This design was run with a modified .lib file in place of the original IHP SG13G2 PDK's. Gate delays, capacitances and power were changed (see the excerpt below), so these are not the results of the original IHP SG13G2. The PDK's .lef, .gds and wire RC files are unchanged.

`src/rtl/i2c_tgt_pkg.sv`:
```
// Shared types and constants for the I2C target responder.
package i2c_tgt_pkg;

  typedef enum logic [3:0] {
    IDLE      = 4'd0,
    ADDR      = 4'd1,
    ADDR_ACK  = 4'd2,
    PTR       = 4'd3,
    PTR_ACK   = 4'd4,
    WR_DATA   = 4'd5,
    WR_ACK    = 4'd6,
    RD_DATA   = 4'd7,
    RD_ACK    = 4'd8,
    WAIT_STOP = 4'd9
  } tgt_state_e;

  localparam logic I2C_ACK  = 1'b0;
  localparam logic I2C_NACK = 1'b1;

endpackage

```
`src/rtl/i2c_target_rsp_if.sv`:
```
// Bus-side pins of the I2C target: pad levels in, open-drain drives and IRQ out.
interface i2c_target_rsp_if;
  logic scl_i;
  logic sda_i;
  logic scl_o;
  logic sda_o;
  logic IRQ;

  modport slave  (input scl_i, sda_i, output scl_o, sda_o, IRQ);
  modport master (output scl_i, sda_i, input scl_o, sda_o, IRQ);
endinterface

```
`src/rtl/i2c_tgt_sync.sv`:
```
// Pad synchronizers, registered SCL edge detection and START/STOP detection.
module i2c_tgt_sync (
  input  logic clk_i,
  input  logic rst_i,
  input  logic scl_i,
  input  logic sda_i,
  output logic scl_rise,
  output logic scl_fall,
  output logic start_det,
  output logic stop_det,
  output logic sda_s
);
  logic scl_meta_q, scl_sync_q, scl_prev_q;
  logic sda_meta_q, sda_sync_q, sda_prev_q;
  logic scl_rise_q, scl_fall_q, start_q, stop_q, sda_s_q;
  logic scl_edge_s, sda_rise_s, sda_fall_s;

  assign scl_edge_s = scl_sync_q ^ scl_prev_q;
  assign sda_rise_s = sda_sync_q & ~sda_prev_q;
  assign sda_fall_s = ~sda_sync_q & sda_prev_q;

  // Two-flop synchronizers plus one cycle of history; reset to the idle bus level
  always_ff @(posedge clk_i or posedge rst_i) begin
    if (rst_i) begin
      scl_meta_q <= 1'b1;
      scl_sync_q <= 1'b1;
      scl_prev_q <= 1'b1;
      sda_meta_q <= 1'b1;
      sda_sync_q <= 1'b1;
      sda_prev_q <= 1'b1;
    end else begin
      scl_meta_q <= scl_i;
      scl_sync_q <= scl_meta_q;
      scl_prev_q <= scl_sync_q;
      sda_meta_q <= sda_i;
      sda_sync_q <= sda_meta_q;
      sda_prev_q <= sda_sync_q;
    end
  end

  // Registered event pulses; an SCL edge in the same cycle suppresses START/STOP
  always_ff @(posedge clk_i or posedge rst_i) begin
    if (rst_i) begin
      scl_rise_q <= 1'b0;
      scl_fall_q <= 1'b0;
      start_q    <= 1'b0;
      stop_q     <= 1'b0;
      sda_s_q    <= 1'b1;
    end else begin
      scl_rise_q <= scl_sync_q & ~scl_prev_q;
      scl_fall_q <= ~scl_sync_q & scl_prev_q;
      start_q    <= sda_fall_s & scl_sync_q & ~scl_edge_s;
      stop_q     <= sda_rise_s & scl_sync_q & ~scl_edge_s;
      sda_s_q    <= sda_sync_q;
    end
  end

  assign scl_rise  = scl_rise_q;
  assign scl_fall  = scl_fall_q;
  assign start_det = start_q;
  assign stop_det  = stop_q;
  assign sda_s     = sda_s_q;
endmodule

```
`src/rtl/i2c_target_rsp.sv`:
```
// I2C target responder: address match, pointer load, auto-incrementing byte memory.
module i2c_target_rsp
  import i2c_tgt_pkg::*;
#(
  parameter logic [6:0]  TGT_ADDR  = 7'h50,
  parameter int unsigned MEM_DEPTH = 16
) (
  input  logic            i2c_core_clk,
  input  logic            i2c_rst,
  i2c_target_rsp_if.slave bus
);
  localparam int unsigned PTR_W = (MEM_DEPTH > 1) ? $clog2(MEM_DEPTH) : 1;

  logic             scl_rise_s, scl_fall_s, start_det_s, stop_det_s, sda_s;
  tgt_state_e       state_q, state_d;
  logic [7:0]       shift_q, shift_d;
  logic [2:0]       bit_cnt_q, bit_cnt_d;
  logic [PTR_W-1:0] ptr_q, ptr_d;
  logic [7:0]       mem_q [MEM_DEPTH];
  logic             sda_q, sda_d;
  logic             irq_q, irq_d;
  logic             dirty_q, dirty_d;
  logic             rw_q, rw_d;
  logic             acked_q, acked_d;
  logic             mem_we_s;
  logic [7:0]       byte_s;
  logic [7:0]       rd_byte_s;
  logic [PTR_W-1:0] ptr_inc_s;

  i2c_tgt_sync u_sync (
    .clk_i     (i2c_core_clk),
    .rst_i     (i2c_rst),
    .scl_i     (bus.scl_i),
    .sda_i     (bus.sda_i),
    .scl_rise  (scl_rise_s),
    .scl_fall  (scl_fall_s),
    .start_det (start_det_s),
    .stop_det  (stop_det_s),
    .sda_s     (sda_s)
  );

  // byte_s is the full byte as it stands once the current rise is shifted in
  assign byte_s    = {shift_q[6:0], sda_s};
  assign rd_byte_s = mem_q[ptr_q];
  assign ptr_inc_s = ptr_q + PTR_W'(1);

  // Next-state and datapath decode; STOP beats START beats bit-level activity
  always_comb begin
    state_d   = state_q;
    shift_d   = shift_q;
    bit_cnt_d = bit_cnt_q;
    ptr_d     = ptr_q;
    sda_d     = sda_q;
    rw_d      = rw_q;
    acked_d   = acked_q;
    dirty_d   = dirty_q;
    irq_d     = 1'b0;
    mem_we_s  = 1'b0;
    if (stop_det_s) begin
      state_d   = IDLE;
      sda_d     = I2C_NACK;
      irq_d     = dirty_q;
      dirty_d   = 1'b0;
      bit_cnt_d = 3'd0;
      acked_d   = 1'b0;
    end else if (start_det_s) begin
      state_d   = ADDR;
      sda_d     = I2C_NACK;
      dirty_d   = 1'b0;
      bit_cnt_d = 3'd0;
      acked_d   = 1'b0;
    end else begin
      case (state_q)
        IDLE, WAIT_STOP: begin
          sda_d = I2C_NACK;
        end
        ADDR, PTR, WR_DATA: begin
          if (scl_rise_s) begin
            shift_d   = byte_s;
            bit_cnt_d = bit_cnt_q + 3'd1;
            if (bit_cnt_q == 3'd7) begin
              if (state_q == ADDR) begin
                if (byte_s[7:1] == TGT_ADDR) begin
                  rw_d    = byte_s[0];
                  state_d = ADDR_ACK;
                end else begin
                  state_d = IDLE;
                end
              end else if (state_q == PTR) begin
                ptr_d   = byte_s[PTR_W-1:0];
                state_d = PTR_ACK;
              end else begin
                mem_we_s = 1'b1;
                ptr_d    = ptr_inc_s;
                dirty_d  = 1'b1;
                state_d  = WR_ACK;
              end
            end else begin
              state_d = state_q;
            end
          end else begin
            shift_d = shift_q;
          end
        end
        // First fall after the 8th bit opens the ACK, the next fall closes it
        ADDR_ACK: begin
          if (scl_fall_s) begin
            if (sda_q == I2C_NACK) begin
              sda_d = I2C_ACK;
            end else if (rw_q) begin
              shift_d   = rd_byte_s;
              sda_d     = rd_byte_s[7];
              bit_cnt_d = 3'd0;
              state_d   = RD_DATA;
            end else begin
              sda_d     = I2C_NACK;
              bit_cnt_d = 3'd0;
              state_d   = PTR;
            end
          end else begin
            sda_d = sda_q;
          end
        end
        PTR_ACK, WR_ACK: begin
          if (scl_fall_s) begin
            if (sda_q == I2C_NACK) begin
              sda_d = I2C_ACK;
            end else begin
              sda_d     = I2C_NACK;
              bit_cnt_d = 3'd0;
              state_d   = WR_DATA;
            end
          end else begin
            sda_d = sda_q;
          end
        end
        // Bit 7 is already on the bus at entry; each fall presents the next bit
        RD_DATA: begin
          if (scl_rise_s) begin
            bit_cnt_d = bit_cnt_q + 3'd1;
          end else if (scl_fall_s) begin
            if (bit_cnt_q == 3'd0) begin
              sda_d   = I2C_NACK;
              state_d = RD_ACK;
            end else begin
              sda_d = shift_q[3'd7 - bit_cnt_q];
            end
          end else begin
            sda_d = sda_q;
          end
        end
        RD_ACK: begin
          if (scl_rise_s) begin
            if (sda_s == I2C_ACK) begin
              ptr_d   = ptr_inc_s;
              acked_d = 1'b1;
            end else begin
              state_d = WAIT_STOP;
            end
          end else if (scl_fall_s && acked_q) begin
            shift_d   = rd_byte_s;
            sda_d     = rd_byte_s[7];
            bit_cnt_d = 3'd0;
            acked_d   = 1'b0;
            state_d   = RD_DATA;
          end else begin
            sda_d = I2C_NACK;
          end
        end
        default: begin
          state_d = IDLE;
          sda_d   = I2C_NACK;
        end
      endcase
    end
  end

  // State, datapath and output registers; reset releases SDA immediately
  always_ff @(posedge i2c_core_clk or posedge i2c_rst) begin
    if (i2c_rst) begin
      state_q   <= IDLE;
      shift_q   <= 8'h00;
      bit_cnt_q <= 3'd0;
      ptr_q     <= '0;
      sda_q     <= I2C_NACK;
      irq_q     <= 1'b0;
      dirty_q   <= 1'b0;
      rw_q      <= 1'b0;
      acked_q   <= 1'b0;
    end else begin
      state_q   <= state_d;
      shift_q   <= shift_d;
      bit_cnt_q <= bit_cnt_d;
      ptr_q     <= ptr_d;
      sda_q     <= sda_d;
      irq_q     <= irq_d;
      dirty_q   <= dirty_d;
      rw_q      <= rw_d;
      acked_q   <= acked_d;
    end
  end

  // Register memory: cleared on reset, written on the rise sampling the 8th data bit
  always_ff @(posedge i2c_core_clk or posedge i2c_rst) begin
    if (i2c_rst) begin
      for (int i = 0; i < MEM_DEPTH; i++) begin
        mem_q[i] <= 8'h00;
      end
    end else if (mem_we_s) begin
      mem_q[ptr_q] <= byte_s;
    end
  end

  assign bus.scl_o = 1'b1;
  assign bus.sda_o = sda_q;
  assign bus.IRQ   = irq_q;
endmodule

```
`src/flat_wrapper.sv`:
```
// flat-port wrapper written by rule: the top's interface ports become plain ports
module i2c_target_rsp_flat import i2c_tgt_pkg::*;
#(
  parameter logic [6:0]  TGT_ADDR  = 7'h50,
  parameter int unsigned MEM_DEPTH = 16
)
  (i2c_core_clk, i2c_rst, bus_scl_i, bus_sda_i, bus_scl_o, bus_sda_o, bus_IRQ);
  i2c_target_rsp_if bus_i ();
  input  logic i2c_core_clk;
  input  logic i2c_rst;
  input wire logic [$bits(bus_i.scl_i)-1:0] bus_scl_i;
  input wire logic [$bits(bus_i.sda_i)-1:0] bus_sda_i;
  output wire logic [$bits(bus_i.scl_o)-1:0] bus_scl_o;
  output wire logic [$bits(bus_i.sda_o)-1:0] bus_sda_o;
  output wire logic [$bits(bus_i.IRQ)-1:0] bus_IRQ;
  assign bus_i.scl_i = bus_scl_i;
  assign bus_i.sda_i = bus_sda_i;
  assign bus_scl_o = bus_i.scl_o;
  assign bus_sda_o = bus_i.sda_o;
  assign bus_IRQ = bus_i.IRQ;
  i2c_target_rsp #(.TGT_ADDR(TGT_ADDR), .MEM_DEPTH(MEM_DEPTH)) u_core (.i2c_core_clk(i2c_core_clk), .i2c_rst(i2c_rst), .bus(bus_i));
endmodule
```
`config.mk`:
```
export PLATFORM = ihp-sg13g2
export DESIGN_NAME = i2c_target_rsp_flat
export DESIGN_NICKNAME = d
export VERILOG_FILES = /design/src/rtl/i2c_tgt_pkg.sv /design/src/rtl/i2c_target_rsp_if.sv /design/src/rtl/i2c_tgt_sync.sv /design/src/rtl/i2c_target_rsp.sv /design/src/flat_wrapper.sv
export SDC_FILE = /design/constraint.sdc
export NUM_CORES = 1
export LEC_CHECK = 0
export BUFFER_PORTS_ARGS = -buffer_cell sg13g2_buf_2
export CORE_AREA = 22 22 170 173
export CTS_BUF_LIST = sg13g2_buf_8 sg13g2_buf_16
export CTS_CLUSTER_SIZE = 7
export DETAILED_ROUTE_END_ITERATION = 16
export DIE_AREA = 0 0 192 195
export LIB_FILES = /design/modified/sg13g2_stdcell_typ_1p20V_25C.lib
export PLACE_DENSITY_LB_ADDON = 0.1
export RECOVER_POWER = 50
export SETUP_SLACK_MARGIN = 0.1
export SLEW_MARGIN = 20
export SYNTH_ARGS = -nofsm -noshare
export SYNTH_HDL_FRONTEND = slang
export SYNTH_SLANG_ARGS = --single-unit
```
`constraint.sdc`:
```
create_clock -name i2c_core_clk -period 5.4 [get_ports i2c_core_clk]
set_clock_uncertainty 0.05 [all_clocks]
set_input_delay 1.08 -clock i2c_core_clk [delete_from_list [all_inputs] [get_ports i2c_core_clk]]
set_output_delay 1.08 -clock i2c_core_clk [all_outputs]
set_load 0.01 [all_outputs]
```
`ihp-sg13g2_excerpts/config.mk`:
```
# Some lines of ihp-sg13g2/config.mk
# The design's config.mk overrides what is set with ?=.
export DONT_USE_CELLS += \
sg13g2_lgcp_1 \
sg13g2_sighold \
sg13g2_slgcp_1 \
sg13g2_dfrbp_2
export MIN_ROUTING_LAYER    ?= Metal2
export MAX_ROUTING_LAYER    ?= Metal5
```
`ihp-sg13g2_excerpts/tech.lef`:
```
# Some lines of ihp-sg13g2/lef/sg13g2_tech.lef
LAYER Metal1
  TYPE ROUTING ;
  DIRECTION HORIZONTAL ;
  PITCH 0.42 ;
  WIDTH 0.16 ;
END Metal1
LAYER Metal2
  TYPE ROUTING ;
  DIRECTION VERTICAL ;
  PITCH 0.48 ;
  WIDTH 0.20 ;
END Metal2
LAYER Metal3
  TYPE ROUTING ;
  DIRECTION HORIZONTAL ;
  PITCH 0.42 ;
  WIDTH 0.20 ;
END Metal3
LAYER Metal4
  TYPE ROUTING ;
  DIRECTION VERTICAL ;
  PITCH 0.48 ;
  WIDTH 0.20 ;
END Metal4
LAYER Metal5
  TYPE ROUTING ;
  DIRECTION HORIZONTAL ;
  PITCH 0.42 ;
  WIDTH 0.20 ;
END Metal5
# Some lines of ihp-sg13g2/lef/sg13g2_stdcell.lef
SITE CoreSite
  CLASS CORE ;
  SIZE 0.48 BY 3.78 ;
END CoreSite
```
`ihp-sg13g2_excerpts/setRC.tcl`:
```
# Some lines of ihp-sg13g2/setRC.tcl
# Resistance in kohm and capacitance in pF, per um of wire. Final timing uses extracted values instead.
set_layer_rc -layer Metal2 -resistance 2.53519E-03 -capacitance 1.69121E-04
set_layer_rc -layer Metal3 -resistance 1.54329E-03 -capacitance 1.82832E-04
set_layer_rc -layer Metal4 -resistance 6.31424E-04 -capacitance 1.66454E-04
set_layer_rc -layer Metal5 -resistance 6.84051E-04 -capacitance 8.57431E-05
set_wire_rc -signal -resistance 2.07259E-03 -capacitance 1.73072E-04
set_wire_rc -clock -resistance 2.48603E-03 -capacitance 1.44812E-04
```
`ihp-sg13g2_excerpts/modified/cells.lib`:
```
/* modified .lib: these are not the original PDK's values */
/* An excerpt, not the whole library; the values are the modified ones that the flow read. Cells:
   for some kinds of gate, the type with the most instances after synthesis (run 1). It also covers
   part of the worst setup path after synthesis (run 1). Delay tables are given for some arcs of
   that path, cut to the rows and columns near its slews and loads. Of an arc's conditions, only
   those that set its delay on the path are kept. The other tables are samples, cut to their first
   index points. Other cells, attributes and tables are omitted. */
/* /design/modified/sg13g2_stdcell_typ_1p20V_25C.lib (modified) */
library (sg13g2_stdcell_typ_1p20V_25C) {
  delay_model : table_lookup;
  capacitive_load_unit (1,pf);
  leakage_power_unit : "1pW";
  time_unit : "1ns";
  voltage_unit : "1V";
  input_threshold_pct_fall : 50;
  input_threshold_pct_rise : 50;
  nom_voltage : 1.2;
  output_threshold_pct_fall : 50;
  output_threshold_pct_rise : 50;
  slew_lower_threshold_pct_fall : 20;
  slew_lower_threshold_pct_rise : 20;
  slew_upper_threshold_pct_fall : 80;
  slew_upper_threshold_pct_rise : 80;
  power_lut_template (POWER_7x7ds1) {
    variable_1 : input_transition_time;
    variable_2 : total_output_net_capacitance;
  }
  lu_table_template (TIMING_DELAY_7x7ds1) {
    variable_1 : input_net_transition;
    variable_2 : total_output_net_capacitance;
  }
  power_lut_template (passive_POWER_7x1ds1) {
    variable_1 : input_transition_time;
  }
  cell (sg13g2_a221oi_1) {
    area : 14.5152;
    pin (Y) {
      direction : "output";
      function : "!((A1*A2)+(B1*B2)+C1)";
      timing () {
        related_pin : "B2";
        timing_sense : negative_unate;
        timing_type : combinational;
        when : "(A1 * !A2 * B1 * !C1)";
        cell_rise (TIMING_DELAY_7x7ds1) {
          index_1 ("0.0186, 0.0966, 0.174");
          index_2 ("0.001, 0.0234");
          values ( \
            "0.120216, 0.343728", \
            "0.152619, 0.378101", \
            "0.176388, 0.408062" \
          );
        }
      }
    }
    pin (A1) {
      direction : "input";
      capacitance : 0.00308521;
    }
    pin (A2) {
      direction : "input";
      capacitance : 0.00312257;
    }
    pin (B1) {
      direction : "input";
      capacitance : 0.00304151;
    }
    pin (B2) {
      direction : "input";
      capacitance : 0.00314141;
    }
    pin (C1) {
      direction : "input";
      capacitance : 0.00297014;
    }
  }
  cell (sg13g2_a22oi_1) {
    area : 10.8486;
    cell_leakage_power : 86.0963;
    pin (Y) {
      direction : "output";
      function : "!((A1*A2)+(B1*B2))";
    }
    pin (A1) {
      direction : "input";
      capacitance : 0.00322775;
    }
    pin (A2) {
      direction : "input";
      capacitance : 0.00321952;
    }
    pin (B1) {
      direction : "input";
      capacitance : 0.00315938;
    }
    pin (B2) {
      direction : "input";
      capacitance : 0.00313601;
    }
  }
  cell (sg13g2_and2_1) {
    area : 9.072;
    cell_leakage_power : 114.216;
    pin (X) {
      direction : "output";
      function : "(A*B)";
      timing () {
        related_pin : "A";
        timing_sense : positive_unate;
        timing_type : combinational;
        cell_rise (TIMING_DELAY_7x7ds1) {
          index_1 ("0.0186, 0.0966");
          index_2 ("0.001, 0.0234");
          values ( \
            "0.0662975, 0.135082", \
            "0.0984872, 0.168245" \
          );
        }
      }
    }
    pin (A) {
      direction : "input";
      capacitance : 0.00251713;
    }
    pin (B) {
      direction : "input";
      capacitance : 0.00251076;
    }
  }
  cell (sg13g2_buf_1) {
    area : 7.2576;
    cell_leakage_power : 62.8807;
    pin (X) {
      direction : "output";
      function : "A";
    }
    pin (A) {
      direction : "input";
      capacitance : 0.00194652;
    }
  }
  cell (sg13g2_buf_4) {
    area : 14.5152;
    pin (X) {
      direction : "output";
      function : "A";
      timing () {
        related_pin : "A";
        timing_sense : positive_unate;
        timing_type : combinational;
        cell_fall (TIMING_DELAY_7x7ds1) {
          index_1 ("0.0186, 0.0966");
          index_2 ("0.001, 0.0936");
          values ( \
            "0.0599468, 0.12158", \
            "0.0958513, 0.158453" \
          );
        }
      }
    }
    pin (A) {
      direction : "input";
      capacitance : 0.00318385;
    }
  }
  cell (sg13g2_dfrbpq_1) {
    area : 48.9888;
    cell_leakage_power : 469.675;
    pin (Q) {
      direction : "output";
      function : "IQ";
      timing () {
        related_pin : "CLK";
        timing_sense : non_unate;
        timing_type : rising_edge;
        cell_fall (TIMING_DELAY_7x7ds1) {
          index_1 ("0.0186, 0.0966");
          index_2 ("0.001, 0.0234");
          values ( \
            "0.225256, 0.305312", \
            "0.280165, 0.360405" \
          );
        }
      }
    }
    pin (CLK) {
      direction : "input";
      capacitance : 0.00204956;
      internal_power () {
        rise_power (passive_POWER_7x1ds1) {
          index_1 ("0.0186, 0.0966, 0.174");
          values ( \
            "0.0166807, 0.0160974, 0.0161372" \
          );
        }
      }
    }
    pin (D) {
      direction : "input";
      capacitance : 0.00105052;
    }
    pin (RESET_B) {
      direction : "input";
      capacitance : 0.00376413;
    }
    ff (IQ,IQN) {
      clear : "RESET_B'";
      clocked_on : "CLK";
      next_state : "D";
    }
  }
  cell (sg13g2_inv_1) {
    area : 5.4432;
    cell_leakage_power : 32.7617;
    pin (Y) {
      direction : "output";
      function : "!(A)";
      timing () {
        related_pin : "A";
        timing_sense : negative_unate;
        timing_type : combinational;
        cell_rise (TIMING_DELAY_7x7ds1) {
          index_1 ("0.0186, 0.0966");
          index_2 ("0.001, 0.0234");
          values ( \
            "0.0180969, 0.0747093", \
            "0.0350534, 0.112094" \
          );
        }
      }
    }
    pin (A) {
      direction : "input";
      capacitance : 0.00295347;
    }
  }
  cell (sg13g2_mux2_1) {
    area : 18.144;
    cell_leakage_power : 135.486;
    pin (X) {
      direction : "output";
      function : "(!S*A0)+(S*A1)";
      timing () {
        related_pin : "S";
        timing_sense : negative_unate;
        timing_type : combinational;
        when : "(A0 * !A1)";
        cell_rise (TIMING_DELAY_7x7ds1) {
          index_1 ("0.0186, 0.0966");
          index_2 ("0.001, 0.0234");
          values ( \
            "0.107473, 0.171868", \
            "0.138443, 0.202934" \
          );
        }
      }
      internal_power () {
        related_pin : "S";
        rise_power (POWER_7x7ds1) {
          index_1 ("0.0186, 0.0966, 0.174");
          index_2 ("0.001, 0.0234, 0.039");
          values ( \
            "0.0104383, 0.010876, 0.0109076", \
            "0.0103332, 0.0107487, 0.0108159", \
            "0.0102974, 0.0106314, 0.0107023" \
          );
        }
      }
    }
    pin (A0) {
      direction : "input";
      capacitance : 0.00247469;
    }
    pin (A1) {
      direction : "input";
      capacitance : 0.0025673;
    }
    pin (S) {
      direction : "input";
      capacitance : 0.00449478;
    }
  }
  cell (sg13g2_nand2_1) {
    area : 7.2576;
    cell_leakage_power : 47.9349;
    pin (Y) {
      direction : "output";
      function : "!(A*B)";
      timing () {
        related_pin : "A";
        timing_sense : negative_unate;
        timing_type : combinational;
        cell_rise (TIMING_DELAY_7x7ds1) {
          index_1 ("0.0186, 0.0966");
          index_2 ("0.001, 0.0234, 0.039");
          values ( \
            "0.0197647, 0.0755685, 0.113184", \
            "0.0380239, 0.112676, 0.151633" \
          );
        }
      }
    }
    pin (A) {
      direction : "input";
      capacitance : 0.00210673;
    }
    pin (B) {
      direction : "input";
      capacitance : 0.00217403;
    }
  }
  cell (sg13g2_nor2_1) {
    area : 7.2576;
    cell_leakage_power : 45.6079;
    pin (Y) {
      direction : "output";
      function : "!(A+B)";
      timing () {
        related_pin : "A";
        timing_sense : negative_unate;
        timing_type : combinational;
        cell_rise (TIMING_DELAY_7x7ds1) {
          index_1 ("0.0186, 0.0966, 0.174");
          index_2 ("0.001, 0.0234");
          values ( \
            "0.0411089, 0.169459", \
            "0.0642984, 0.199959", \
            "0.0768986, 0.226572" \
          );
        }
      }
    }
    pin (A) {
      direction : "input";
      capacitance : 0.0031319;
    }
    pin (B) {
      direction : "input";
      capacitance : 0.00300663;
    }
  }
  cell (sg13g2_o21ai_1) {
    area : 9.072;
    cell_leakage_power : 92.4472;
    pin (Y) {
      direction : "output";
      function : "!((A1+A2)*B1)";
      timing () {
        related_pin : "B1";
        timing_sense : negative_unate;
        timing_type : combinational;
        when : "(!A1 * A2)";
        cell_fall (TIMING_DELAY_7x7ds1) {
          index_1 ("0.0966, 0.174, 0.3294");
          index_2 ("0.001, 0.0234");
          values ( \
            "0.0523451, 0.168203", \
            "0.0636036, 0.202631", \
            "0.0780081, 0.25572" \
          );
        }
      }
      internal_power () {
        related_pin : "B1";
        rise_power (POWER_7x7ds1) {
          index_1 ("0.0186, 0.0966");
          index_2 ("0.001, 0.0234, 0.039");
          values ( \
            "0.0019678, 0.00256453, 0.00255567", \
            "0.00178959, 0.00229028, 0.00233556" \
          );
        }
      }
    }
    pin (A1) {
      direction : "input";
      capacitance : 0.00333783;
    }
    pin (A2) {
      direction : "input";
      capacitance : 0.00330719;
    }
    pin (B1) {
      direction : "input";
      capacitance : 0.00317753;
    }
  }
  cell (sg13g2_or2_1) {
    area : 9.072;
    cell_leakage_power : 65.4901;
    pin (X) {
      direction : "output";
      function : "(A+B)";
    }
    pin (A) {
      direction : "input";
      capacitance : 0.00172812;
    }
    pin (B) {
      direction : "input";
      capacitance : 0.00160798;
    }
  }
  cell (sg13g2_or4_1) {
    area : 14.5152;
    pin (X) {
      direction : "output";
      function : "(A+B+C+D)";
      timing () {
        related_pin : "C";
        timing_sense : positive_unate;
        timing_type : combinational;
        cell_fall (TIMING_DELAY_7x7ds1) {
          index_1 ("0.0186, 0.0966");
          index_2 ("0.001, 0.0234, 0.039");
          values ( \
            "0.267643, 0.407132, 0.474422", \
            "0.308903, 0.44942, 0.516436" \
          );
        }
      }
    }
    pin (A) {
      direction : "input";
      capacitance : 0.00181149;
    }
    pin (B) {
      direction : "input";
      capacitance : 0.001748;
    }
    pin (C) {
      direction : "input";
      capacitance : 0.00172507;
    }
    pin (D) {
      direction : "input";
      capacitance : 0.0016676;
    }
  }
  cell (sg13g2_tiehi) {
    area : 7.2576;
    cell_leakage_power : 30.1944;
    pin (L_HI) {
      direction : "output";
      function : "1";
    }
  }
  cell (sg13g2_xnor2_1) {
    area : 14.5152;
    cell_leakage_power : 155.814;
    pin (Y) {
      direction : "output";
      function : "!(A^B)";
      timing () {
        related_pin : "A";
        timing_sense : non_unate;
        timing_type : combinational;
        cell_rise (TIMING_DELAY_7x7ds1) {
          index_1 ("0.0186, 0.0966");
          index_2 ("0.001, 0.0234");
          values ( \
            "0.0484125, 0.165909", \
            "0.0729246, 0.194539" \
          );
        }
      }
    }
    pin (A) {
      direction : "input";
      capacitance : 0.00579044;
    }
    pin (B) {
      direction : "input";
      capacitance : 0.00524096;
    }
  }
}
```
Results with the modified .lib:
# The excerpt's cells in the synthesized netlist (run 1)
# synth_cells_by_type
cell	count	total_area_um2
dfrbpq_1	161	7887.2
mux2_1	125	2268.0
buf_1	36	261.3
o21ai_1	34	308.4
nor2_1	31	225.0
nand2_1	29	210.5
a22oi_1	25	271.2
buf_4	20	290.3
inv_1	16	87.1
and2_1	6	54.4
a221oi_1	4	58.1
or2_1	4	36.3
or4_1	2	29.0
xnor2_1	1	14.5
tiehi	1	7.3
other types (15)	140	2393.2
all cells	635	14401.8

# Worst setup path after synthesis (run 1), arc by arc
# No wires, ideal clock.
# synth_path_start
path_kind	reg-to-reg
launch_clk_at_ns	0.0000
# synth_arcs
cell	pins	edge_in_out	in_slew_ns	fanout	load_pF	cell_delay_ns	t_out_ns
dfrbpq_1	CLK -> Q	rise -> fall	0.0000	1	0.0072	0.2345	0.2345
buf_8	A -> X	fall -> fall	0.0473	6	0.0161	0.0788	0.3132
or2_1	A -> X	fall -> fall	0.0217	1	0.0030	0.1607	0.4740
buf_4	A -> X	fall -> fall	0.0465	7	0.0188	0.0847	0.5586
or4_1	C -> X	fall -> fall	0.0290	1	0.0031	0.2861	0.8447
a221oi_1	B2 -> Y	fall -> rise	0.0682	1	0.0033	0.1636	1.0083
o21ai_1	B1 -> Y	rise -> fall	0.1260	1	0.0030	0.0680	1.0763
buf_4	A -> X	fall -> fall	0.0505	7	0.0312	0.0948	1.1711
mux2_1	S -> X	fall -> rise	0.0376	1	0.0010	0.1152	1.2863
# synth_capture
arrival_ns	1.2863
required_time_ns	5.1780
setup_slack_ns	3.8917

Results with the modified .lib:
==> metrics.csv, run 1 <==
stage,metric,value,unit
final_layout,nFillCells,843,
critical_path,crit_required,5500,ps
grt,antenna_found_initial,0,
timing,finalSetupViolations,0,
cts,clk_path_buf_depth,3,
cts,clock-sinks,161,
critical_path,worstReg2RegEnd,u_core.mem_q[5],
critical_path,critPathArrivalTime,2490,ps
logic_synthesis,syn_nets,639,
grt,track_usage,9.09,%
min_path,min_to,u_core.u_sync.scl_sync_q,
floorplan,die_h,195,um
floorplan,ioPinCount,7,
detailed_routing,drtPass1Iterations,5,
detailed_routing,via_per_inst,7.58,
floorplan,die_w,192,um
critical_path,path_buf_inv,5,
final_layout,nets,707,
power,vdd_ir_drop_max,1.92,mV
cts,htreeDepth,5,
critical_path,critPathMaxFanout,8,
floorplan,rows,39,
power,p_leak,0.295,uW
logic_synthesis,netlist_area,14400,sq um
cts,clock_latency,340,ps
logic_synthesis,ys_top_cells_by_count,"dfrbpq_1 (161), mux2_1 (125), buf_1 (36)",
critical_path,reg2reg_setup_slack,3010,ps
timing,final-hold-violation-count,0,
final_layout,syn_to_final_growth,9.71,%
final_layout,diodes,0,
timing,post-route-period-util,44.2,%
detailed_routing,drc_errors,0,
min_path,hp-class,reg2reg,
power,combinationalPowerShare,5.5,%
logic_synthesis,yosys_register_bits,161,
timing,drv_fanout,1,
final_layout,final_core_util,72.5,%
cts,clk_pin_slew,20,ps
logic_synthesis,synthCells,635,
floorplan,taps,0,
timing,slew_headroom,76.2,%
grt,grt_max_degree,17,
detailed_routing,wl_metal4,844,um
detailed_routing,wl_metal3,10.9,mm
cts,numCtsBuffers,49,
floorplan,start_util,66.1,%
cts,cts_tree,done,
floorplan,coreArea,21800,sq um
detailed_routing,num_vias,5319,
timing,worst_pin_slew,598,ps
placement,hpwl,17.7,mm
outcome,violations,max-fanout violations,
timing,rsz0062_at_grt,false,
cts,clockRootBuffer,buf_8,
critical_path,cp-end-kind,register,
cts,post_cts_resize_count,0,
min_path,hold_start,u_core.u_sync.scl_meta_q,
logic_synthesis,synth_top_area_cell,dfrbpq_1,
min_path,hold_depth,0,
critical_path,worstPathCellList,buf_1 -> buf_1 -> inv_1 -> nor2_1 -> buf_1 -> and3_1 -> buf_1 -> mux2_1,
logic_synthesis,synth_most_common_cell,dfrbpq_1,
logic_synthesis,yosysWarningCount,1,
power,intPower,3530,uW
floorplan,die_area,37400,sq um
logic_synthesis,syn_area_per_cell,22.7,sq um
final_layout,drive_above_1_share,7.55,%
logic_synthesis,ys.flop_type,dfrbpq_1,
detailed_routing,wl_per_cell,35.7,um
power,pwr-share-seq,63.1,%
power,power_frac_clock,31.4,%
detailed_routing,drt_iter0_drc,354,
detailed_routing,wl_metal2,13.2,mm
power,p_switching,515,uW
timing,max_freq,419,MHz
critical_path,r2r-start,u_core.ptr_q[0],
critical_path,slowest_delay,480,ps
timing,drv_slew,0,
logic_synthesis,synth_cell_types,30,
logic_synthesis,synth_top_area_share,54.8,%
critical_path,worst_r2r_path_depth,8,
flow_run,drv_cap,0,
grt,globalRouteOverflowTotal,0,
power,p_sw_share,12.7,%
critical_path,cp_common_cell,buf_1,
timing,fin_setup_tns,0,ps
critical_path,crit_path_start_kind,register,
placement,io_buffers,5,
detailed_routing,ant_nets,0,
timing,period_needed,2390,ps
power,p_per_area,256,nW/um^2
critical_path,critical-path-top-delay-family,buffers and inverters,
grt,grt_pass1_vias,5528,
grt,grt_pass1_wl,39.1,mm
placement,globalplace.congestion,0.458,
detailed_routing,wl,25.0,mm
critical_path,cp_slowest_cell,dfrbpq_1,
outcome,outcome,"finished, violations left",
cts,post-cts-setup-buffers,0,
cts,cts_hold_buf,0,
critical_path,path_class,reg2reg,
logic_synthesis,yosys-top-cells-area,"dfrbpq_1 (55%), mux2_1 (16%), mux4_1 (8.7%)",
logic_synthesis,seq_area_frac_synth,54.8,%
[power groups by stage]
stage	sequential, uW	clock, uW	combinational, uW
finish	2550	1270	222
detailed placement	2570	0	220
CTS	2550	1280	221
global route	2560	1330	241
floorplan	2540	0	177
global placement	2570	0	213
[area by class of cell]
cell class	instances	area, sq um	area share [%]
sequential	161	7890	49.9
multi-input combinational	386	5660	35.8
clock buffer	49	1500	9.52
timing repair buffer	88	646	4.09
inverter	16	87.1	0.551
tie	1	7.26	0.0459
clock inverter	1	5.44	0.0344
[registers in the layout, summed over array words and instances, names as in the netlist, 3 cells and up]
signal            cells
u_core.shift_q        7
u_core.bit_cnt_q      3
u_core.ptr_q          4
u_core.state_q        4
u_core.mem_q        128
[per-layer routing]
metal   vias to the layer above  track usage [%]  part of all wire, %
Metal5                        -                0                 0.12
Metal4                        8                0                  3.4
Metal3                      159             14.2                   44
Metal2                     2556             23.1                   53
Metal1                     2596                -                    -
[cells in the final DEF (no fill, tap or decap), drive strengths merged]
cell type / synthesis / layout
a22oi: 25 / 25
dfrbpq: 161 / 161
nand2b: 8 / 8
and2: 6 / 6
a21o: 13 / 13
or3: 1 / 1
nor2b: 8 / 8
nand3b: 3 / 3
xnor2: 1 / 1
mux4: 33 / 33
nor3: 5 / 5
nand4: 4 / 4
nand3: 15 / 15
a21oi: 24 / 24
or4: 2 / 2
buf: 71 / 137
o21ai: 34 / 34
nor4: 7 / 7
mux2: 125 / 125
and3: 4 / 4
nand2: 29 / 29
inv: 16 / 17
or2: 4 / 4
nor2: 31 / 31
tiehi: 1 / 1
a221oi: 4 / 4
[worst max-delay path by stage]
stage	startpoint	endpoint	slack (ps)	cells after the start
final	u_core.ptr_q[0]	u_core.mem_q[5]	3010	8
after global routing	u_core.ptr_q[0]	u_core.mem_q[69]	2890	8
after CTS	u_core.ptr_q[0]	u_core.mem_q[102]	3040	8
after detailed placement	u_core.ptr_q[0]	u_core.mem_q[5]	3040	8
after global placement	i2c_rst	u_core.mem_q[12]	3090	6
after floorplan	i2c_rst	u_core.acked_q	2020	1
[through the flow]
stage	hold slack (ps)	std cells	total power (uW)	setup slack [ps]	area [sq um]
CTS	232	702	4050	3040	15800
global route	241	702	4130	2890	15800
floorplan	219	635	2720	2020	14400
detailed placement	223	652	2790	3040	14300
finish	229	702	4050	3010	15800
global placement	220	652	2780	3090	14300
[cell families (layout without fill, tap and decap cells)]
| kind of cell | after synthesis | in the layout | synth area share (%) |
|---|---|---|---|
| AND/OR/NAND/NOR | 127 | 127 | 7.74 |
| buffers and inverters | 87 | 154 | 5.78 |
| AO/OA/AOI/OAI | 100 | 100 | 7.09 |
| flip-flops | 161 | 161 | 54.8 |
| XOR/XNOR | 1 | 1 | 0.101 |
| other | 1 | 1 | 0.0504 |
| multiplexers | 158 | 158 | 24.5 |
No activity file was read; power rests on OpenSTA's default activity.
==> run 2, diff against run 1 <==
- CORE_AREA: 22 22 170 173 -> 22 22 176 179
- DIE_AREA: 0 0 192 195 -> 0 0 198 201
- clock period: 5.4 -> 2.3 ns (I/O delays scaled with it)
Results with the modified .lib:
==> run 2 against run 1 <==
  * The run still ends with max-fanout violations unresolved
  * Utilization fell by 5.8 points
  * First-iteration DRC count is 15% lower
  * Critical endpoint is now u_core.mem_q[121]
  * Non-clock buffer count is 9 higher
  * Sequential power is 130% higher
  * Largest power group unchanged
  * Clock power rose by 130%
  * Sequential share of layout area is 0.25 points lower
  * Cell count increased by 1.3%
  * Total power grew 130%
==> metrics.csv, run 2 (synthesis results as in run 1) <==
stage,metric,value,unit
outcome,outcome,"finished, violations left",
outcome,violations,max-fanout violations,
detailed_routing,ant_nets,0,
final_layout,final_cell_area,15900,sq um
final_layout,layout_common_cells,"dfrbpq_1 (161), mux2_1 (125), buf_1 (91), o21ai_1 (34)",
detailed_routing,wl_metal4,633,um
power,p_per_area,598,nW/um^2
min_path,hp-class,in2reg,
timing,final-hold-violation-count,0,
final_layout,diodes,0,
final_layout,nets,716,
timing,post-route-period-util,85.6,%
detailed_routing,drtPass1Iterations,4,
detailed_routing,highest_layer,Metal4,
power,p_leak,0.355,uW
final_layout,final_common_cell,dfrbpq_1,
cts,clock-sinks,161,
detailed_routing,wl_per_cell,34.6,um
critical_path,cp-startpoint,u_core.u_sync.stop_det,
cts,numCtsBuffers,49,
cts,cts_hold_buf,0,
final_layout,largest_register_ffs,128,
flow_run,drv_cap,0,
grt,globalRouteOverflowTotal,0,
critical_path,reg2reg_setup_slack,330,ps
min_path,hold_start,bus_scl_i,
cts,post-cts-setup-buffers,0,
final_layout,nFillCells,1034,
critical_path,crit_required,2410,ps
detailed_routing,drt_iter0_drc,302,
critical_path,slowest_delay,340,ps
detailed_routing,wl_metal2,13.1,mm
grt,track_usage,8.53,%
critical_path,cp_common_cell,buf_1,
critical_path,critPathArrivalTime,2080,ps
timing,worst_pin_slew,603,ps
timing,finalSetupViolations,0,
critical_path,r2r-start,u_core.u_sync.stop_det,
timing,fin_setup_tns,0,ps
cts,clockRootBuffer,buf_8,
detailed_routing,wl_metal3,10.9,mm
floorplan,die_area,39800,sq um
timing,period_needed,1970,ps
timing,drv_fanout,1,
floorplan,start_util,60.5,%
detailed_routing,drc_errors,0,
power,vdd_ir_drop_max,10.1,mV
final_layout,top_regs,"u_core.mem_q: 128 flops, u_core.shift_q: 7 flops",
timing,fin_ws,331,ps
critical_path,worstReg2RegEnd,u_core.mem_q[121],
grt,antenna_found_initial,0,
critical_path,crit_path_start_kind,register,
placement,hpwl,17.7,mm
critical_path,worstPathCellList,or2_1 -> nor4_2 -> buf_1 -> nand3_1 -> buf_1 -> mux2_1,
detailed_routing,num_vias,5236,
placement,placed_area,14400,sq um
final_layout,syn_to_final_growth,10.3,%
cts,clock_latency,330,ps
final_layout,drive_above_1_share,7.88,%
grt,grt_pass1_wl,38.8,mm
placement,post-place-ws,362,ps
cts,htreeDepth,5,
cts,clk_pin_slew,20,ps
timing,rsz0062_at_grt,false,
critical_path,critPathMaxFanout,8,
detailed_routing,wl,24.6,mm
critical_path,cp-end-kind,register,
critical_path,worst_r2r_path_depth,6,
floorplan,taps,0,
cts,cts_tree,done,
floorplan,die_w,198,um
critical_path,cp_slowest_cell,or2_1,
critical_path,critical-path-top-delay-family,simple AND/OR/NAND/NOR gates,
floorplan,die_h,201,um
floorplan,coreArea,23800,sq um
timing,slew_headroom,76.0,%
cts,post_cts_resize_count,0,
grt,grt_max_degree,17,
detailed_routing,via_per_inst,7.36,
timing,max_freq,508,MHz
grt,grt_pass1_vias,5553,
placement,io_buffers,5,
cts,clk_path_buf_depth,3,
critical_path,path_buf_inv,2,
timing,drv_slew,0,
min_path,hold_depth,2,
floorplan,ioPinCount,7,
final_layout,regMostFlops,u_core.mem_q,
min_path,min_to,u_core.u_sync.scl_meta_q,
critical_path,path_class,reg2reg,
placement,globalplace.congestion,0.468,
floorplan,rows,41,
-- run 2: cell types whose count changed in the layout (fill, tap and decap cells not counted), sizes merged --
cell  before  now
buf      137  146
-- run 2: per-stage QoR --
| step | total power (uW) | utilization, % | instances | hold WS (ps) |
|---|---|---|---|---|
| finish | 9490 | 66.7 | 711 | 204 |
| floorplan | 6370 | - | 635 | 219 |
| global route | 9700 | 66.7 | 711 | 173 |
| global placement | 6540 | 60.4 | 661 | 224 |
| CTS | 9520 | 66.7 | 711 | 176 |
| detailed placement | 6560 | 60.4 | 661 | 231 |
-- run 2: final cells by class --
class,instances,area (sq um),share of cell area [%]
Tie cell,1,7.26,0.0457
Multi-Input combinational cell,386,5680,35.7
Timing Repair Buffer,97,715,4.50
Inverter,16,87.1,0.548
Clock buffer,49,1500,9.47
Clock inverter,1,5.44,0.0343
Sequential cell,161,7890,49.7
-- run 2: power by group --
part / switching (uW) / total [uW] / internal (uW)
Sequential: 93.6 / 5990 / 5890
Clock: 780 / 2980 / 2200
Combinational: 322 / 530 / 208
-- run 2: worst max path at each step --
stage                                   end  slack [ps]  depth (start not counted)
final                     u_core.mem_q[121]         330                          6
after global placement    u_core.mem_q[121]         420                          6
after CTS                 u_core.mem_q[121]         330                          6
after detailed placement  u_core.mem_q[121]         360                          6
after floorplan              u_core.acked_q         490                          1
after global routing      u_core.mem_q[122]         180                          6
-- run 2: layer usage --
metal   vias to the layer above  global-route usage, %
Metal1                     2606                      -
Metal2                     2520                   21.8
Metal3                      110                   13.4
Metal4                        0                      0
Metal5                        -                      0
==> run 3, diff against run 2 <==
- CORE_AREA: 22 22 176 179 -> 22 22 188 191
- DIE_AREA: 0 0 198 201 -> 0 0 210 213
Results with the modified .lib:
==> run 3 against run 2 <==
  * The run still ends with max-fanout violations unresolved
  * Sequential cell count did not move
  * Clock power barely moved
  * Sequential power barely moved
  * Die area rose by 12%
  * Critical path type unchanged
==> metrics.csv, run 3 (synthesis results as in run 1) <==
stage,metric,value,unit
final_layout,regMostFlops,u_core.mem_q,
detailed_routing,drc_errors,0,
cts,clock-sinks,161,
cts,post_cts_resize_count,0,
final_layout,nets,719,
final_layout,largest_register_ffs,128,
final_layout,final_common_cell,dfrbpq_1,
critical_path,slowest_delay,340,ps
final_layout,diodes,0,
critical_path,crit_path_start_kind,register,
floorplan,start_util,52.3,%
detailed_routing,drtPass1Iterations,4,
detailed_routing,drt_iter0_drc,314,
power,vdd_ir_drop_max,4.89,mV
placement,globalplace.congestion,0.466,
cts,clock_latency,340,ps
final_layout,top_regs,"u_core.mem_q: 128 flops, u_core.shift_q: 7 flops",
timing,drv_fanout,1,
cts,numCtsBuffers,49,
timing,max_freq,527,MHz
critical_path,worst_r2r_path_depth,6,
min_path,hold_depth,2,
detailed_routing,via_per_inst,7.39,
timing,post-route-period-util,82.5,%
floorplan,die_h,213,um
final_layout,regArea,7890,sq um
critical_path,critPathArrivalTime,2000,ps
critical_path,crit_required,2400,ps
cts,htreeDepth,5,
final_layout,nFillCells,1330,
timing,period_needed,1900,ps
floorplan,coreArea,27500,sq um
detailed_routing,wl,24.9,mm
critical_path,critPathMaxFanout,8,
outcome,violations,max-fanout violations,
grt,globalRouteOverflowTotal,0,
grt,track_usage,7.63,%
power,p_leak,0.475,uW
final_layout,final_cell_area,15900,sq um
final_layout,multiInputGateArea,5680,sq um
critical_path,cp.depth,6,
grt,grt_pass1_wl,39.4,mm
power,p_per_area,598,nW/um^2
timing,final-hold-violation-count,0,
grt,use_metal3,12.1,%
grt,grt_pass1_vias,5730,
critical_path,worstPathCellList,or2_1 -> nor4_2 -> buf_1 -> nand3_1 -> buf_1 -> mux2_1,
critical_path,cp_common_cell,buf_1,
critical_path,critical-path-top-delay-family,simple AND/OR/NAND/NOR gates,
placement,placed_area,14400,sq um
detailed_routing,ant_nets,0,
power,fin_total_pwr,9520,uW
timing,rsz0062_at_grt,false,
min_path,hp-class,in2reg,
detailed_routing,num_vias,5278,
cts,cts_hold_buf,0,
grt,grt_use_metal2,19.2,%
placement,io_buffers,5,
critical_path,path_class,reg2reg,
floorplan,rows,44,
timing,finalSetupViolations,0,
timing,fin_setup_tns,0,ps
outcome,outcome,"finished, violations left",
critical_path,path_buf_inv,2,
critical_path,cp_slowest_cell,or2_1,
grt,grt_use_metal4,0.0301,%
cts,clk_pin_slew,20,ps
cts,clockRootBuffer,buf_8,
floorplan,ioPinCount,7,
critical_path,reg2reg_setup_slack,400,ps
placement,hpwl,17.6,mm
flow_run,drv_cap,0,
floorplan,die_w,210,um
floorplan,taps,0,
final_layout,drive_above_1_share,8.26,%
floorplan,die_area,44700,sq um
critical_path,cp-end-kind,register,
final_layout,layout_common_cells,"dfrbpq_1 (161), mux2_1 (125), buf_1 (91), o21ai_1 (34)",
detailed_routing,wl_per_cell,34.9,um
timing,drv_slew,0,
cts,clk_path_buf_depth,3,
cts,cts_tree,done,
cts,post-cts-setup-buffers,0,
final_layout,syn_to_final_growth,10.5,%
timing,slew_headroom,86.9,%
grt,grt-busiest-layer,Metal2,
grt,grt_max_degree,17,
grt,antenna_found_initial,0,
timing,worst_pin_slew,327,ps
-- run 3: per-stage QoR --
stage	utilization [%]	cells	worst slack, ps	hold slack, ps
floorplan	-	635	492	219
global placement	52.3	664	455	220
detailed placement	52.3	664	417	221
CTS	57.8	714	397	179
global route	57.8	714	230	145
finish	57.8	714	402	191
-- run 3: cell type report --
class,instances,area share (%)
tie cells,1,0.0456
clock inverters,1,0.0342
repair buffers,100,4.66
multi-input cells,386,35.7
inverters,16,0.547
clock buffers,49,9.45
flip-flops and latches,161,49.6
-- run 3: worst paths after layout --
path,from,to
worst max-delay path,u_core.u_sync.stop_det,u_core.mem_q[81]
worst min-delay path,bus_scl_i,u_core.u_sync.scl_meta_q
worst max register to register,u_core.u_sync.stop_det,u_core.mem_q[81]
worst min register to register,u_core.u_sync.scl_meta_q,u_core.u_sync.scl_sync_q
max in group asynchronous,i2c_rst,u_core.mem_q[12]
min in group asynchronous,i2c_rst,u_core.mem_q[32]
-- run 3: worst reg2reg max path: cells and delay by family (launching register included) --
family | cells | stage delay (ps)
flip-flops | 1 | 300
multiplexers | 1 | 170
AND/OR/NAND/NOR | 3 | 800
buffers and inverters | 2 | 400
-- run 3: layer usage --
layer / routed length (um) / vias to the layer above
Metal3: 11200 / 104
Metal1: - / 2620
Metal5: 6 / -
Metal4: 433 / 2
Metal2: 13200 / 2552
-- run 3: power by group --
| group | switching [uW] | internal, uW |
|---|---|---|
| Clock | 797 | 2200 |
| Combinational | 309 | 210 |
| Sequential | 107 | 5890 |
